## config.mk

```make
export PLATFORM = ihp-sg13g2
export DESIGN_NAME = ysyx_22050598_lsu_mc
export DESIGN_NICKNAME = d
export VERILOG_FILES = /design/src/rtl/ysyx_22050598_lsu_mc.sv
export SDC_FILE = /design/constraint.sdc
export NUM_CORES = 1
export LEC_CHECK = 0
export BUFFER_PORTS_ARGS = -buffer_cell sg13g2_buf_2
export CORE_MARGIN = 20
export CORE_UTILIZATION = 30
export DETAILED_ROUTE_END_ITERATION = 10
export MAX_ROUTING_LAYER = Metal4
export PLACE_DENSITY = 0.5
export RECOVER_POWER = 50
export SYNTH_ARGS = -nofsm -noshare
export SYNTH_HDL_FRONTEND = slang
export SYNTH_SLANG_ARGS = --single-unit
```

## constraint.sdc

```tcl
create_clock -name clk -period 1.5 [get_ports clk]
set_input_delay 0.075 -clock clk [delete_from_list [all_inputs] [get_ports clk]]
set_output_delay 0.075 -clock clk [all_outputs]
set_load 0.03 [all_outputs]
```

## src/rtl/ysyx_22050598_lsu_mc.sv

```systemverilog
// ysyx_22050598_lsu_mc: multi-cycle load/store unit driving a req/ready + rvalid data bus.
// Define YSYX_22050598_LSU_MISALIGN_EN to split bus-word-crossing accesses into two beats.
module ysyx_22050598_lsu_mc #(
    parameter int unsigned XLEN   = 64,
    parameter int unsigned ADDR_W = 64
) (
    input  logic                clk,
    input  logic                rst_n,
    input  logic                req_valid,
    output logic                req_ready,
    input  logic                req_store,
    input  logic [ADDR_W-1:0]   req_addr,
    input  logic [XLEN-1:0]     req_wdata,
    input  logic [1:0]          req_size,
    input  logic                req_unsigned,
    output logic                rsp_valid,
    output logic [XLEN-1:0]     rsp_rdata,
    output logic                rsp_err,
    output logic                mem_valid,
    input  logic                mem_ready,
    output logic                mem_we,
    output logic [ADDR_W-1:0]   mem_addr,
    output logic [XLEN-1:0]     mem_wdata,
    output logic [XLEN/8-1:0]   mem_wstrb,
    input  logic                mem_rvalid,
    input  logic [XLEN-1:0]     mem_rdata,
    input  logic                mem_err
);
    localparam int unsigned NB   = XLEN / 8;
    localparam int unsigned OFFW = $clog2(NB);

    typedef enum logic [2:0] {
        S_IDLE,
        S_REQ0,
        S_WAIT0,
`ifdef YSYX_22050598_LSU_MISALIGN_EN
        S_REQ1,
        S_WAIT1,
`endif
        S_RESP
    } state_t;

    state_t r_state, w_next;

    logic [OFFW-1:0]   r_off;
    logic [1:0]        r_size;
    logic              r_store;
    logic              r_unsigned;
    logic              r_err;
    logic              r_mem_valid;
    logic              r_mem_we;
    logic [ADDR_W-1:0] r_mem_addr;
    logic [XLEN-1:0]   r_mem_wdata;
    logic [NB-1:0]     r_mem_wstrb;
    logic [XLEN-1:0]   r_rsp_rdata;

    logic [OFFW-1:0]   w_off;
    logic [3:0]        w_len;
    logic              w_bad;
    logic [NB-1:0]     w_bmask;
    logic [XLEN-1:0]   w_wmask;
    logic [XLEN-1:0]   w_wdata_m;
    logic [XLEN-1:0]   w_wdata_lo;
    logic [NB-1:0]     w_wstrb_lo;
    logic [ADDR_W-1:0] w_base;
    logic [OFFW+2:0]   w_sh;
    logic [OFFW+2:0]   r_sh;

    logic [3:0]        w_rlen;
    logic [XLEN-1:0]   w_rmask;
    logic [XLEN-1:0]   w_ld_sh;
    logic              w_sign;
    logic [XLEN-1:0]   w_ld_ext;

`ifdef YSYX_22050598_LSU_MISALIGN_EN
    logic              r_split;
    logic [XLEN-1:0]   r_wdata_hi;
    logic [NB-1:0]     r_wstrb_hi;
    logic [XLEN-1:0]   r_rdata0;
    logic              w_split;
    logic [XLEN-1:0]   w_wdata_hi;
    logic [NB-1:0]     w_wstrb_hi;
    logic [XLEN-1:0]   w_ld_lo;
    logic [XLEN-1:0]   w_ld_hi;
`endif

    // Request-side lane formation, evaluated on the accept cycle.
    always_comb begin
        w_off   = req_addr[OFFW-1:0];
        w_len   = 4'd1 << req_size;
        w_sh    = {w_off, 3'b000};
        w_base  = {req_addr[ADDR_W-1:OFFW], {OFFW{1'b0}}};
        w_bmask = '0;
        w_wmask = '0;
        for (int unsigned i = 0; i < NB; i++) begin
            w_bmask[i]       = (i < 32'(w_len));
            w_wmask[8*i +: 8] = {8{w_bmask[i]}};
        end
        w_wdata_m  = req_wdata & w_wmask;
        w_wdata_lo = w_wdata_m << w_sh;
        w_wstrb_lo = w_bmask << w_off;
`ifdef YSYX_22050598_LSU_MISALIGN_EN
        // A shift by the full width yields zero, so offset 0 leaves nothing for beat 1.
        w_wdata_hi = w_wdata_m >> (XLEN - 32'(w_sh));
        w_wstrb_hi = w_bmask >> (NB - 32'(w_off));
        w_split    = (32'(w_off) + 32'(w_len)) > NB;
        w_bad      = (XLEN == 32) && (req_size == 2'b11);
`else
        w_bad      = ((XLEN == 32) && (req_size == 2'b11)) ||
                     ((32'(w_off) & (32'(w_len) - 32'd1)) != 32'd0);
`endif
    end

    // Load alignment and extension from the registered request fields.
    always_comb begin
        r_sh    = {r_off, 3'b000};
        w_rlen  = 4'd1 << r_size;
        w_rmask = '0;
        for (int unsigned i = 0; i < NB; i++) begin
            w_rmask[8*i +: 8] = {8{(i < 32'(w_rlen))}};
        end
`ifdef YSYX_22050598_LSU_MISALIGN_EN
        w_ld_lo = (r_state == S_WAIT1) ? r_rdata0  : mem_rdata;
        w_ld_hi = (r_state == S_WAIT1) ? mem_rdata : '0;
        w_ld_sh = (w_ld_lo >> r_sh) | (w_ld_hi << (XLEN - 32'(r_sh)));
`else
        w_ld_sh = mem_rdata >> r_sh;
`endif
        case (r_size)
            2'd0:    w_sign = w_ld_sh[7];
            2'd1:    w_sign = w_ld_sh[15];
            default: w_sign = w_ld_sh[31];
        endcase
        w_ld_ext = (w_ld_sh & w_rmask) | ((w_sign & ~r_unsigned) ? ~w_rmask : '0);
    end

    always_ff @(posedge clk or negedge rst_n) begin
        if (!rst_n) r_state <= S_IDLE;
        else        r_state <= w_next;
    end

    always_comb begin
        w_next = r_state;
        case (r_state)
            S_IDLE:  if (req_valid) w_next = w_bad ? S_RESP : S_REQ0;
            S_REQ0:  if (mem_ready) w_next = S_WAIT0;
            S_WAIT0: if (mem_rvalid) begin
`ifdef YSYX_22050598_LSU_MISALIGN_EN
                w_next = (mem_err || !r_split) ? S_RESP : S_REQ1;
`else
                w_next = S_RESP;
`endif
            end
`ifdef YSYX_22050598_LSU_MISALIGN_EN
            S_REQ1:  if (mem_ready) w_next = S_WAIT1;
            S_WAIT1: if (mem_rvalid) w_next = S_RESP;
`endif
            S_RESP:  w_next = S_IDLE;
            default: w_next = S_IDLE;
        endcase
    end

    always_ff @(posedge clk or negedge rst_n) begin
        if (!rst_n) begin
            r_off       <= '0;
            r_size      <= '0;
            r_store     <= 1'b0;
            r_unsigned  <= 1'b0;
            r_err       <= 1'b0;
            r_mem_valid <= 1'b0;
            r_mem_we    <= 1'b0;
            r_mem_addr  <= '0;
            r_mem_wdata <= '0;
            r_mem_wstrb <= '0;
            r_rsp_rdata <= '0;
`ifdef YSYX_22050598_LSU_MISALIGN_EN
            r_split     <= 1'b0;
            r_wdata_hi  <= '0;
            r_wstrb_hi  <= '0;
            r_rdata0    <= '0;
`endif
        end else begin
            case (r_state)
                S_IDLE: if (req_valid) begin
                    r_off       <= w_off;
                    r_size      <= req_size;
                    r_store     <= req_store;
                    r_unsigned  <= req_unsigned;
                    r_err       <= w_bad;
                    r_mem_valid <= ~w_bad;
                    r_mem_we    <= req_store & ~w_bad;
                    r_mem_addr  <= w_base;
                    r_mem_wdata <= req_store ? w_wdata_lo : '0;
                    r_mem_wstrb <= (req_store & ~w_bad) ? w_wstrb_lo : '0;
`ifdef YSYX_22050598_LSU_MISALIGN_EN
                    r_split     <= w_split;
                    r_wdata_hi  <= req_store ? w_wdata_hi : '0;
                    r_wstrb_hi  <= req_store ? w_wstrb_hi : '0;
`endif
                end
                S_REQ0: if (mem_ready) r_mem_valid <= 1'b0;
                S_WAIT0: if (mem_rvalid) begin
                    r_err <= mem_err;
`ifdef YSYX_22050598_LSU_MISALIGN_EN
                    r_rdata0 <= mem_rdata;
                    if (!mem_err && r_split) begin
                        r_mem_valid <= 1'b1;
                        r_mem_addr  <= r_mem_addr + ADDR_W'(NB);
                        r_mem_wdata <= r_wdata_hi;
                        r_mem_wstrb <= r_wstrb_hi;
                    end else begin
                        r_rsp_rdata <= (mem_err || r_store) ? '0 : w_ld_ext;
                    end
`else
                    r_rsp_rdata <= (mem_err || r_store) ? '0 : w_ld_ext;
`endif
                end
`ifdef YSYX_22050598_LSU_MISALIGN_EN
                S_REQ1: if (mem_ready) r_mem_valid <= 1'b0;
                S_WAIT1: if (mem_rvalid) begin
                    r_err       <= mem_err;
                    r_rsp_rdata <= (mem_err || r_store) ? '0 : w_ld_ext;
                end
`endif
                S_RESP: begin
                    r_err       <= 1'b0;
                    r_rsp_rdata <= '0;
                end
                default: ;
            endcase
        end
    end

    assign req_ready = (r_state == S_IDLE);
    assign rsp_valid = (r_state == S_RESP);
    assign rsp_err   = rsp_valid & r_err;
    assign rsp_rdata = r_rsp_rdata;
    assign mem_valid = r_mem_valid;
    assign mem_we    = r_mem_we;
    assign mem_addr  = r_mem_addr;
    assign mem_wdata = r_mem_wdata;
    assign mem_wstrb = r_mem_wstrb;

endmodule

```

# Word level (Yosys, flattened, before mapping)
# Cells that the tools add are included.
# classes
addsub	1
mul	0
n_div	0
magnitude_cmp	16
n_eq_ne	7
n_shift	5
muxes	18
bitwise	10
n_reduce_logical	12
# ops
op	n
two-way mux 64 bit	4
AND 64 bit	2
one-hot mux 64 bit (2 select lines)	1
NOT 64 bit	1
OR 64 bit	1
<< shifter 64 x 6 -> 64 bit	1
>> shifter 64 x 6 -> 64 bit	1
AND 3 x 32 -> 32 bit	1
less-than comparator 3 x 4 -> 1 bit, first input constant	8
nonzero test 32 bit	1
less-than comparator 1 x 4 -> 1 bit, first input constant	4
less-than comparator 2 x 4 -> 1 bit, first input constant	4
two-way mux 3 bit	3
one-hot mux 3 bit (3 select lines)	1
AND reduction 3 bit	3
two-way mux 8 bit	1
<< shifter 1 x 2 -> 4 bit, first input constant	2
<< shifter 8 x 3 -> 8 bit	1
== test 3 x 2 -> 1 bit, second input constant	2
!= test 2 bit, second input constant	3
subtractor 4 x 1 -> 5 bit, second input constant	1
two-way mux 1 bit	4
one-hot mux 1 bit (2 select lines)	2
AND reduction 2 bit	2
11 further kinds	15
# totals
reg_bits	210
latchBits	0
ram_bits	0
rom_bits	0
input_bits	202
out_inout_bits	205
elab_cells	81
n_memories	0

# Depth between registers and ports, before layout
# Gate-level depths: netlist of run 1.
# logic_depth
ltp_word	8
mapped_depth	10
depth_no_buf	5

# Worst setup path before layout of run 1
# OpenSTA, ideal clock, no wires.
# synth_path
kind	register to register
startpoint	reg r_off[1]
endpoint	reg r_rsp_rdata[38] (netlist: rsp_rdata[38])
setup_ns	0.125
t_arrival_ns	1.144
required_time_ns	1.375
slack_ns	0.231
stages_incl_launch_ff	9
path_buffers	3
synth_period_minus_slack_ns	1.269
path_cell_list	dfrbpq_1 buf_16 mux2_2 mux4_1 and4_1 buf_8 a21oi_2 buf_8 nand3_1
# synth_via
elab_chain_len	8
word_cells_on_any_way	9
classes_between	shift: 1; mux: 5; bitwise: 3
# synth_lines
item	line	source
start: declaration	45	logic [OFFW-1:0] r_off;
start signal: assignment	185	r_off <= w_off;
>> shifter 64 x 6 -> 64 bit *	127	w_ld_sh = mem_rdata >> r_sh;
one-hot mux 1 bit (2 select lines)	129	case (r_size)
AND 1 bit	134	w_ld_ext = (w_ld_sh & w_rmask) | ((w_sign & ~r_unsigned) ? ~w_rmask : '0);
two-way mux 64 bit	134	
OR 64 bit *	134	
two-way mux 64 bit *	215	r_rsp_rdata <= (mem_err || r_store) ? '0 : w_ld_ext;
two-way mux 64 bit *	202	S_WAIT0: if (mem_rvalid) begin
one-hot mux 64 bit (2 select lines) *	183	case (r_state)
end signal: assignment	215	
end: declaration	55	logic [XLEN-1:0] r_rsp_rdata;
# Mark *: on every way between the ends. The rest lies on a longest branch, timed or not. The select of a mux whose other input is x is not followed.
# A chain may end at the register's enable or synchronous reset.

# Worst setup path in the final report of run 1
# layout_path
startpoint	reg r_off[1]
endpoint	reg r_rsp_rdata[18] (netlist: rsp_rdata[18])
# The elaborated chain is that of the path after synthesis.

==> impl_metrics.py, run 1 <==
metrics = {
    "logic_synthesis": {
        "synth_flop_cell": "dfrbpq_1",
        "syn_area_mm2": 0.0207,
        "ys_seq_area_frac": 0.494,
        "synth_seq_cells": 209,
        "synth.area.top_cells": "dfrbpq_1 (49%), mux2_1 (16%), a22oi_1 (6.5%)",
        "ys_warn_count": 1,
        "synth_cell_types": 38,
        "yosysTopAreaCellShare": 0.494,
        "syn_avg_cell_area_um2": 18.6,
        "synth_top_area_cell": "dfrbpq_1",
        "synth_cells": 1116,
    },
    "worst_hold_path": {
        "holdPathEnd": "rsp_rdata[61]$_DFFE_PN0P_",
        "holdCritPathClass": "in -> reg",
        "holdPathStages": 3,
        "hold_start": "mem_rdata[61]",
    },
    "sta": {
        "setup_viol": 0,
        "drv_fanout": 0,
        "tns_ps": 0,
        "max_freq_mhz": 707,
        "finalCritPeriodShare": 0.943,
        "skew_ps": 17.9,
        "fin_crit_ps": 1410,
        "relSlewSlack": 0.840,
        "rsz0062_at_grt": "no",
        "tightest_slew_ps": 402,
        "drv_slew": 0,
        "finalHoldViolCount": 0,
    },
    "global_route": {
        "grt_max_degree": 9,
        "grt_use_metal2": 0.231,
        "metal3_usage": 0.152,
        "use_metal4": 0.000324,
        "grt-ovfl-total": 0,
        "grt_pass1_wl_um": 96700,
        "gr-max-usage-layer": "Metal2",
        "grt_pass1_vias": 11600,
        "antenna_found_initial": 0,
        "grtUsageTotal": 0.130,
    },
    "power": {
        "ir_drop_uv": 14500,
        "pwr-share-clk": 0.191,
        "combPwrFrac": 0.357,
        "leakagePower_nw": 2670,
        "netSwitchingFraction": 0.311,
        "switchingPower_mw": 7.73,
        "p_int_mw": 17.1,
        "seq_power_share": 0.451,
        "power_density_mw_per_mm2": 900,
    },
    "floorplanning": {
        "fp.dieH_um": 303,
        "initial_utilization": 0.307,
        "ioPinCount": 407,
        "fp.dieW_um": 303,
        "core_area_mm2": 0.0675,
        "rows": 68,
        "n_tap_cell": 0,
        "die_area_mm2": 0.0917,
    },
    "setup_path": {
        "r2r_end": "rsp_rdata[18]$_DFFE_PN0P_",
        "crit_path_end_kind": "flip-flop",
        "cp-start-kind": "flip-flop",
        "worstRegToRegCells": 9,
        "path_max_fanout": 8,
        "r2r_setup_slack_ps": 90,
        "cp.required_ps": 1690,
        "arrival_ps": 1600,
        "r2r-start": "r_off[1]$_DFFE_PN0P_",
        "critical_path_class": "reg -> reg",
        "crit_path_start": "r_off[1]$_DFFE_PN0P_",
    },
    "status": {
        "status": "finished, final reports clean",
    },
    "placed_design": {
        "placed_cells": 1617,
        "hpwl_um": 56300,
        "io_buffers": 403,
        "gp_congestion": 0.775,
    },
    "flow_run": {
        "max-cap-violations": 0,
    },
    "clock_tree": {
        "cts-root-buf": "buf_8",
        "cts_tree": "built",
        "numCtsBuffers": 32,
        "cts.sinks": 209,
        "clk_latency_ps": 320,
        "htree_levels": 2,
        "clkSlewWorstSetupHoldPaths_ps": 30,
        "clockBufferDepth": 3,
    },
    "routing": {
        "drc": 0,
        "drtIter0Drc": 616,
        "avgViaCountPerCell": 6.34,
        "firstDrtPassIters": 5,
        "drtAntennaViolNets": 0,
        "drt-total-wl_um": 68100,
        "drt-wirelength-per-cell_um": 39.3,
        "num_vias": 11000,
    },
    "cells_and_area": {
        "area.growth.synth_to_final_pct": 33.3,
        "drive_above_1_share": 0.236,
        "final_core_util": 0.409,
        "diodes": 0,
        "stdcell_count": 1732,
        "nFillCells": 4223,
        "final_nets": 1933,
    },
}
## stage by stage
| stage | power, mW | area (µm²) | hold slack [ps] | setup slack [ps] |
|---|---|---|---|---|
| 2_1_floorplan | 16.8 | 20700 | 172 | 231 |
| 3_3_place_gp | 20.3 | 25100 | 265 | 68.3 |
| 3_5_place_dp | 20.3 | 25100 | 265 | 34.9 |
| 4_1_cts | 25.2 | 27800 | 1.15 | 37.2 |
| 5_1_grt | 25.9 | 27600 | 1.65 | 2.92 |
| 6_report | 24.9 | 27600 | 43.0 | 86.0 |
## area by class of cell
type,count,area (µm²),area share
flip-flops and latches,209,10200,0.371
multi-input cells,769,9270,0.336
repair buffers,680,6440,0.233
clock buffers,34,1430,0.0519
inverters,36,200,0.00723
tie cells,3,21.8,0.000789
clock inverters,1,5.44,0.000197
## per-layer routing
layer | wire length (µm) | vias to the layer above | share of wire
Metal4 | 1960 | 0 | 0.029
Metal2 | 35000 | 5286 | 0.51
Metal1 | - | 5451 | -
Metal3 | 31200 | 241 | 0.46
Metal5 | 0 | - | 0
## power groups by stage
stage	Clock [mW]	Combinational (mW)	Sequential (mW)
2_1_floorplan	0	4.06	12.7
3_5_place_dp	0	9.00	11.3
5_1_grt	5.01	9.53	11.4
4_1_cts	4.81	9.15	11.2
6_report	4.76	8.88	11.2
3_3_place_gp	0	8.98	11.3
## synthesized netlist by cell type (2+ instances only)
library cell,instances
a21oi_2,3
nor2b_1,18
a21oi_1,12
nor3_2,2
a21o_1,12
o21ai_1,93
buf_4,10
nor2_2,9
nand4_1,2
dfrbpq_1,209
nor2_1,16
a22oi_1,124
inv_1,34
nand2_1,133
nand2b_1,21
a221oi_1,25
inv_2,2
buf_1,51
nor3_1,3
buf_2,33
nand3_1,45
xnor2_1,2
and3_2,2
buf_8,6
or2_1,4
mux4_1,10
nor4_2,5
and2_1,23
mux2_1,181
nand3b_1,18
## how the worst max path moves through the flow
stage / slack [ps] / cells past startpoint / endpoint
2_1_floorplan: 230 / 8 / rsp_rdata[38]$_DFFE_PN0P_
3_3_place_gp: 70 / 5 / mem_addr[54]$_DFFE_PN0P_
3_5_place_dp: 30 / 7 / rsp_rdata[50]$_DFFE_PN0P_
4_1_cts: 40 / 7 / rsp_rdata[50]$_DFFE_PN0P_
5_1_grt: 3 / 7 / rsp_rdata[29]$_DFFE_PN0P_
6_report: 90 / 9 / rsp_rdata[18]$_DFFE_PN0P_
## layout by cell type, fill, tap and decap left out, types with 14 or more instances in the layout
cell type	instances
nand3_1	45
o21ai_1	93
and2_1	23
mux2_1	181
a22oi_1	124
inv_1	35
buf_16	29
buf_2	337
a221oi_1	25
buf_1	251
dfrbpq_1	208
nand2b_1	21
nor2_1	16
nand2_1	133
buf_8	14
nand3b_1	18
nor2b_1	18
dlygate4sd3_1	79
## sequential cells by signal, indices dropped and copies added (netlist names)
register,flops
r_off,3
r_unsigned,1
mem_we,1
mem_addr,61
mem_valid,1
r_size,2
r_store,1
mem_wdata,64
mem_wstrb,8
r_state,2
r_err,1
rsp_rdata,64
## cells by family (layout without fill, tap and decap cells)
| logic type | count (synthesis) | in the layout | synth area share |
|---|---|---|---|
| AO/OA/AOI/OAI | 269 | 269 | 0.138 |
| XOR/XNOR | 3 | 3 | 0.00210 |
| buffers and inverters | 137 | 751 | 0.0580 |
| flip-flops | 209 | 209 | 0.494 |
| multiplexers | 192 | 192 | 0.178 |
| other | 1 | 3 | 0.000350 |
| AND/OR/NAND/NOR | 305 | 305 | 0.129 |
## worst max-delay path: stages, from the launching register on
cell	delay [ps]
dfrbpq_2	190
buf_8	80
buf_1	90
mux2_1	180
nand3b_1	60
nand2_1	110
a221oi_1	240
buf_2	150
buf_4	120
nand2_1	60
## what timing repair did
action	in CTS	in global routing
hold endpoints to repair	82	0
resized for setup	0	7
hold buffers	79	0
endpoints found under the setup margin	0	32
setup buffers	0	1
Power figures use the tool's default switching activity.
==> run 2, diff against run 1 <==
- REMOVE_ABC_BUFFERS: unset -> 1
==> run 2 against run 1 <==
  * Critical endpoint is now rsp_rdata[10]$_DFFE_PN0P_
  * Combinational power down 2%
  * Sequential share of layout area up 0.063 points
  * Wire length down 1.1%
  * Maximum frequency down 1.5%
  * Worst hold slack worse by 29 ps
  * Largest power group unchanged
==> impl_metrics.py, run 2 (synthesized netlist as in run 1, its figures left out) <==
metrics = {
    "floorplanning": {
        "ioPinCount": 407,
        "rows": 68,
        "fp.dieW_um": 303,
        "fp.dieH_um": 303,
        "initial_utilization": 0.307,
        "n_tap_cell": 0,
        "core_area_mm2": 0.0675,
        "die_area_mm2": 0.0917,
    },
    "clock_tree": {
        "cts_tree": "built",
        "cts-root-buf": "buf_8",
        "cts.sinks": 209,
        "clk_latency_ps": 320,
        "clkSlewWorstSetupHoldPaths_ps": 30,
        "numCtsBuffers": 32,
        "htree_levels": 2,
        "clockBufferDepth": 3,
    },
    "sta": {
        "layout_setup_ws_ps": 64.5,
        "rsz0062_at_grt": "no",
        "fin_crit_ps": 1440,
        "tightest_slew_ps": 435,
        "drv_slew": 0,
        "skew_ps": 15.1,
        "drv_fanout": 0,
        "finalCritPeriodShare": 0.957,
        "relSlewSlack": 0.827,
        "setup_viol": 0,
        "finalHoldViolCount": 0,
        "max_freq_mhz": 697,
    },
    "setup_path": {
        "critical_path_class": "reg -> reg",
        "path_max_fanout": 8,
        "r2r-start": "r_off[1]$_DFFE_PN0P_",
        "cp-start-kind": "flip-flop",
        "worstRegToRegCells": 8,
        "slowest_stage": "dfrbpq_2",
        "cp.required_ps": 1680,
        "r2r_setup_slack_ps": 60,
        "r2r_end": "rsp_rdata[10]$_DFFE_PN0P_",
        "crit_family": "buffers and inverters",
        "cp_cell_sequence": "buf_2 > buf_2 > buf_2 > mux2_1 > mux2_1 > mux2_1 > nand2_1 > nand3_1",
        "crit_path_end_kind": "flip-flop",
        "worst-path-buf-inv": 3,
        "critPathMaxStageDelay_ps": 250,
        "arrival_ps": 1610,
    },
    "routing": {
        "firstDrtPassIters": 5,
        "dr_wl_metal4_um": 1420,
        "avgViaCountPerCell": 6.23,
        "wl_metal2_um": 32700,
        "drtIter0Drc": 439,
        "drtAntennaViolNets": 0,
        "wl_metal3_um": 33300,
        "num_vias": 10800,
        "drt-total-wl_um": 67400,
        "drt-wirelength-per-cell_um": 39.0,
        "drc": 0,
    },
    "worst_hold_path": {
        "holdCritPathClass": "in -> reg",
        "holdPathEnd": "rsp_rdata[63]$_DFFE_PN0P_",
        "holdPathStages": 3,
        "hold_start": "mem_rdata[63]",
    },
    "flow_run": {
        "max-cap-violations": 0,
    },
    "placed_design": {
        "gp_congestion": 0.783,
        "io_buffers": 403,
        "pre_cts_ws_ps": -105,
        "placed_cell_area_mm2": 0.0250,
        "hpwl_um": 55400,
    },
    "global_route": {
        "grt-ovfl-total": 0,
        "grt_pass1_vias": 11600,
        "grt_max_degree": 9,
        "antenna_found_initial": 0,
        "grt_pass1_wl_um": 96400,
        "grtUsageTotal": 0.129,
    },
    "cells_and_area": {
        "drive_above_1_share": 0.236,
        "finalInstanceArea_mm2": 0.0276,
        "final_nets": 1929,
        "final_common_cell": "buf_2",
        "nFillCells": 4207,
        "area.sequential_mm2": 0.0102,
        "area.growth.synth_to_final_pct": 33.0,
        "final_cell_mix": "buf_2 (335), buf_1 (249), dfrbpq_1 (208)",
        "diodes": 0,
        "multi_input_area_mm2": 0.00927,
    },
    "power": {
        "leakagePower_nw": 2680,
        "power_density_mw_per_mm2": 897,
        "ir_drop_uv": 10600,
    },
    "status": {
        "status": "finished, final reports clean",
    },
}
==> run 2: per-stage QoR <==
step / power, mW / hold WS, ps / TNS (ps) / std cells / util
floorplan: 16.7 / 171 / -117080 / 1017 / -
global placement: 20.1 / 257 / -426 / 1606 / 0.370
detailed placement: 20.1 / 262 / -1110 / 1606 / 0.370
CTS: 25.0 / 7.34 / 0 / 1723 / 0.411
global route: 25.8 / 6.40 / 0 / 1728 / 0.408
finish: 24.7 / 14.0 / 0 / 1728 / 0.408
==> run 2: layout make-up <==
class | instances | share of cell area
Tie cell | 3 | 0.000790
Clock buffer | 34 | 0.0520
Sequential cell | 209 | 0.372
Inverter | 36 | 0.00724
Timing Repair Buffer | 676 | 0.232
Clock inverter | 1 | 0.000197
Multi-Input combinational cell | 769 | 0.336
==> run 2: how the worst max path moves through the flow <==
stage | start | endpoint | slack [ps] | depth (start not counted)
floorplan | r_off[0]$_DFFE_PN0P_ | rsp_rdata[16]$_DFFE_PN0P_ | -1010 | 5
global placement | r_off[1]$_DFFE_PN0P_ | rsp_rdata[24]$_DFFE_PN0P_ | -40 | 5
detailed placement | r_off[1]$_DFFE_PN0P_ | rsp_rdata[27]$_DFFE_PN0P_ | -110 | 5
CTS | r_off[1]$_DFFE_PN0P_ | rsp_rdata[10]$_DFFE_PN0P_ | 20 | 8
global route | r_off[1]$_DFFE_PN0P_ | rsp_rdata[10]$_DFFE_PN0P_ | 4 | 8
finish | r_off[1]$_DFFE_PN0P_ | rsp_rdata[10]$_DFFE_PN0P_ | 60 | 8
==> run 2: where the power goes <==
| group | internal (mW) | total (mW) | switching, mW |
|---|---|---|---|
| Clock | 3.04 | 4.74 | 1.70 |
| Sequential | 10.4 | 11.2 | 0.858 |
| Combinational | 3.61 | 8.74 | 5.12 |
| Total | 17.0 | 24.7 | 7.68 |
==> run 2: tightest hold or removal path: stages <==
cell	delay, ps
buf_2	80
a221oi_1	80
nand3b_1	40
==> run 2: per-layer routing <==
layer	global-route usage	share of wire
Metal5	-	0
Metal4	0.00120	0.021
Metal2	0.212	0.48
Metal3	0.164	0.49
==> run 2: repair_timing <==
action	CTS	global route
pin swaps	1	1
endpoints found under the setup margin	24	44
gates resized for setup	4	10
hold endpoints to repair	82	0
setup buffers	2	5
gates cloned	0	0
hold buffers	80	0
==> run 3, diff against run 2 <==
- CORE_ASPECT_RATIO: unset -> 0.7
==> run 3 against run 2 <==
  * Clock-buffer cell count did not move
  * Die area is 0.37% higher
  * Design area down 0.14%
  * Cell count fell by 0.52%
  * Worst hold slack improved by 26 ps
  * Critical path depth decreased by 1
  * Critical path type unchanged
  * Largest cell class unchanged
  * Largest power group unchanged
  * Highest routed layer unchanged
==> impl_metrics.py, run 3 (synthesized netlist as in run 1, its figures left out) <==
metrics = {
    "placed_design": {
        "pre_cts_ws_ps": -3.64,
        "placed_cells": 1617,
        "hpwl_um": 56600,
        "io_buffers": 403,
        "gp_congestion": 0.788,
        "placed_cell_area_mm2": 0.0252,
    },
    "flow_run": {
        "max-cap-violations": 0,
    },
    "global_route": {
        "grt-ovfl-total": 0,
        "antenna_found_initial": 0,
        "grt_pass1_wl_um": 97000,
        "grt_max_degree": 9,
        "grtUsageTotal": 0.129,
        "grt_pass1_vias": 11600,
    },
    "sta": {
        "drv_slew": 0,
        "setup_viol": 0,
        "layout_setup_ws_ps": 96.9,
        "rsz0062_at_grt": "no",
        "relSlewSlack": 0.858,
        "skew_ps": 12.3,
        "fin_crit_ps": 1400,
        "finalHoldViolCount": 0,
        "tns_ps": 0,
        "drv_fanout": 0,
        "finalCritPeriodShare": 0.935,
        "max_freq_mhz": 713,
        "tightest_slew_ps": 355,
    },
    "setup_path": {
        "r2r-start": "r_off[1]$_DFFE_PN0P_",
        "r2r_setup_slack_ps": 100,
        "r2r_end": "rsp_rdata[48]$_DFFE_PN0P_",
        "critical_path_class": "reg -> reg",
        "worstRegToRegCells": 7,
        "path_max_fanout": 8,
        "cp-start-kind": "flip-flop",
        "arrival_ps": 1530,
        "cp.required_ps": 1630,
        "crit_path_end_kind": "flip-flop",
        "crit_path_start": "r_off[1]$_DFFE_PN0P_",
    },
    "cells_and_area": {
        "area.growth.synth_to_final_pct": 32.9,
        "drive_above_1_share": 0.236,
        "final_nets": 1920,
        "final_cell_mix": "buf_2 (330), buf_1 (257), dfrbpq_1 (208)",
        "stdcell_count": 1719,
        "nFillCells": 4224,
        "finalInstanceArea_mm2": 0.0275,
        "final_common_cell": "buf_2",
        "area.sequential_mm2": 0.0102,
        "diodes": 0,
        "multi_input_area_mm2": 0.00928,
    },
    "floorplanning": {
        "core_area_mm2": 0.0676,
        "die_area_mm2": 0.0920,
        "fp.dieH_um": 260,
        "ioPinCount": 407,
        "initial_utilization": 0.306,
        "n_tap_cell": 0,
        "rows": 57,
        "fp.dieW_um": 354,
    },
    "routing": {
        "firstDrtPassIters": 5,
        "drtAntennaViolNets": 0,
        "drt-total-wl_um": 68700,
        "drt-wirelength-per-cell_um": 39.9,
        "drc": 0,
        "avgViaCountPerCell": 6.28,
        "drtIter0Drc": 553,
        "num_vias": 10800,
    },
    "clock_tree": {
        "htree_levels": 2,
        "numCtsBuffers": 32,
        "cts-root-buf": "buf_16",
        "clkSlewWorstSetupHoldPaths_ps": 30,
        "clk_latency_ps": 260,
        "cts_tree": "built",
        "cts.sinks": 209,
        "clockBufferDepth": 3,
    },
    "worst_hold_path": {
        "hold_start": "req_wdata[13]",
        "holdPathEnd": "mem_wdata[37]$_DFFE_PN0P_",
        "holdPathStages": 3,
        "holdCritPathClass": "in -> reg",
    },
    "status": {
        "status": "finished, final reports clean",
    },
    "power": {
        "ir_drop_uv": 11700,
        "leakagePower_nw": 2690,
        "power.total_mw": 25.1,
        "power_density_mw_per_mm2": 914,
    },
}
-- run 3: repair_timing --
item,CTS,global route
resized for setup,1,4
setup buffers,0,1
hold buffers,66,0
hold endpoints to repair,66,0
setup endpoints to repair,7,61
pin swaps,0,2
-- run 3: critical path, cell delays in order (launching register included) --
cell and delay, ps:
dfrbpq_2 240, buf_4 160, mux2_1 190, nand3b_1 60
nand3_1 140, a21oi_2 160, buf_1 200, nand3b_1 110
-- run 3: report_power, final --
group | internal, mW | switching, mW
Combinational | 3.65 | 5.14
Clock | 3.30 | 1.79
Sequential | 10.4 | 0.879
-- run 3: layer usage --
layer,up-vias,global-route usage,routed length (µm)
Metal1,5414,-,-
Metal2,5198,0.207,33200
Metal3,187,0.169,34100
Metal4,0,0.000365,1360
Metal5,-,-,0
-- run 3: per-stage QoR --
step	utilization	hold slack (ps)
detailed placement	0.372	264
global route	0.407	17.0
CTS	0.411	5.95
floorplan	-	171
global placement	0.372	263
finish	0.407	40.1
-- run 3: layout make-up --
| class | count | share of cell area |
|---|---|---|
| Sequential cell | 209 | 0.372 |
| Multi-Input combinational cell | 769 | 0.337 |
| Timing Repair Buffer | 667 | 0.227 |
| Clock buffer | 34 | 0.0560 |
| Inverter | 36 | 0.00725 |
| Tie cell | 3 | 0.000791 |
| Clock inverter | 1 | 0.000198 |
-- run 3: how the worst max path moves through the flow --
stage / slack, ps / cells past startpoint / end
3_5_place_dp: -4 / 6 / mem_addr[43]$_DFFE_PN0P_
2_1_floorplan: -1010 / 5 / rsp_rdata[16]$_DFFE_PN0P_
3_3_place_gp: 70 / 7 / rsp_rdata[51]$_DFFE_PN0P_
6_report: 100 / 7 / rsp_rdata[48]$_DFFE_PN0P_
5_1_grt: 6 / 8 / rsp_rdata[16]$_DFFE_PN0P_
4_1_cts: 10 / 7 / rsp_rdata[20]$_DFFE_PN0P_
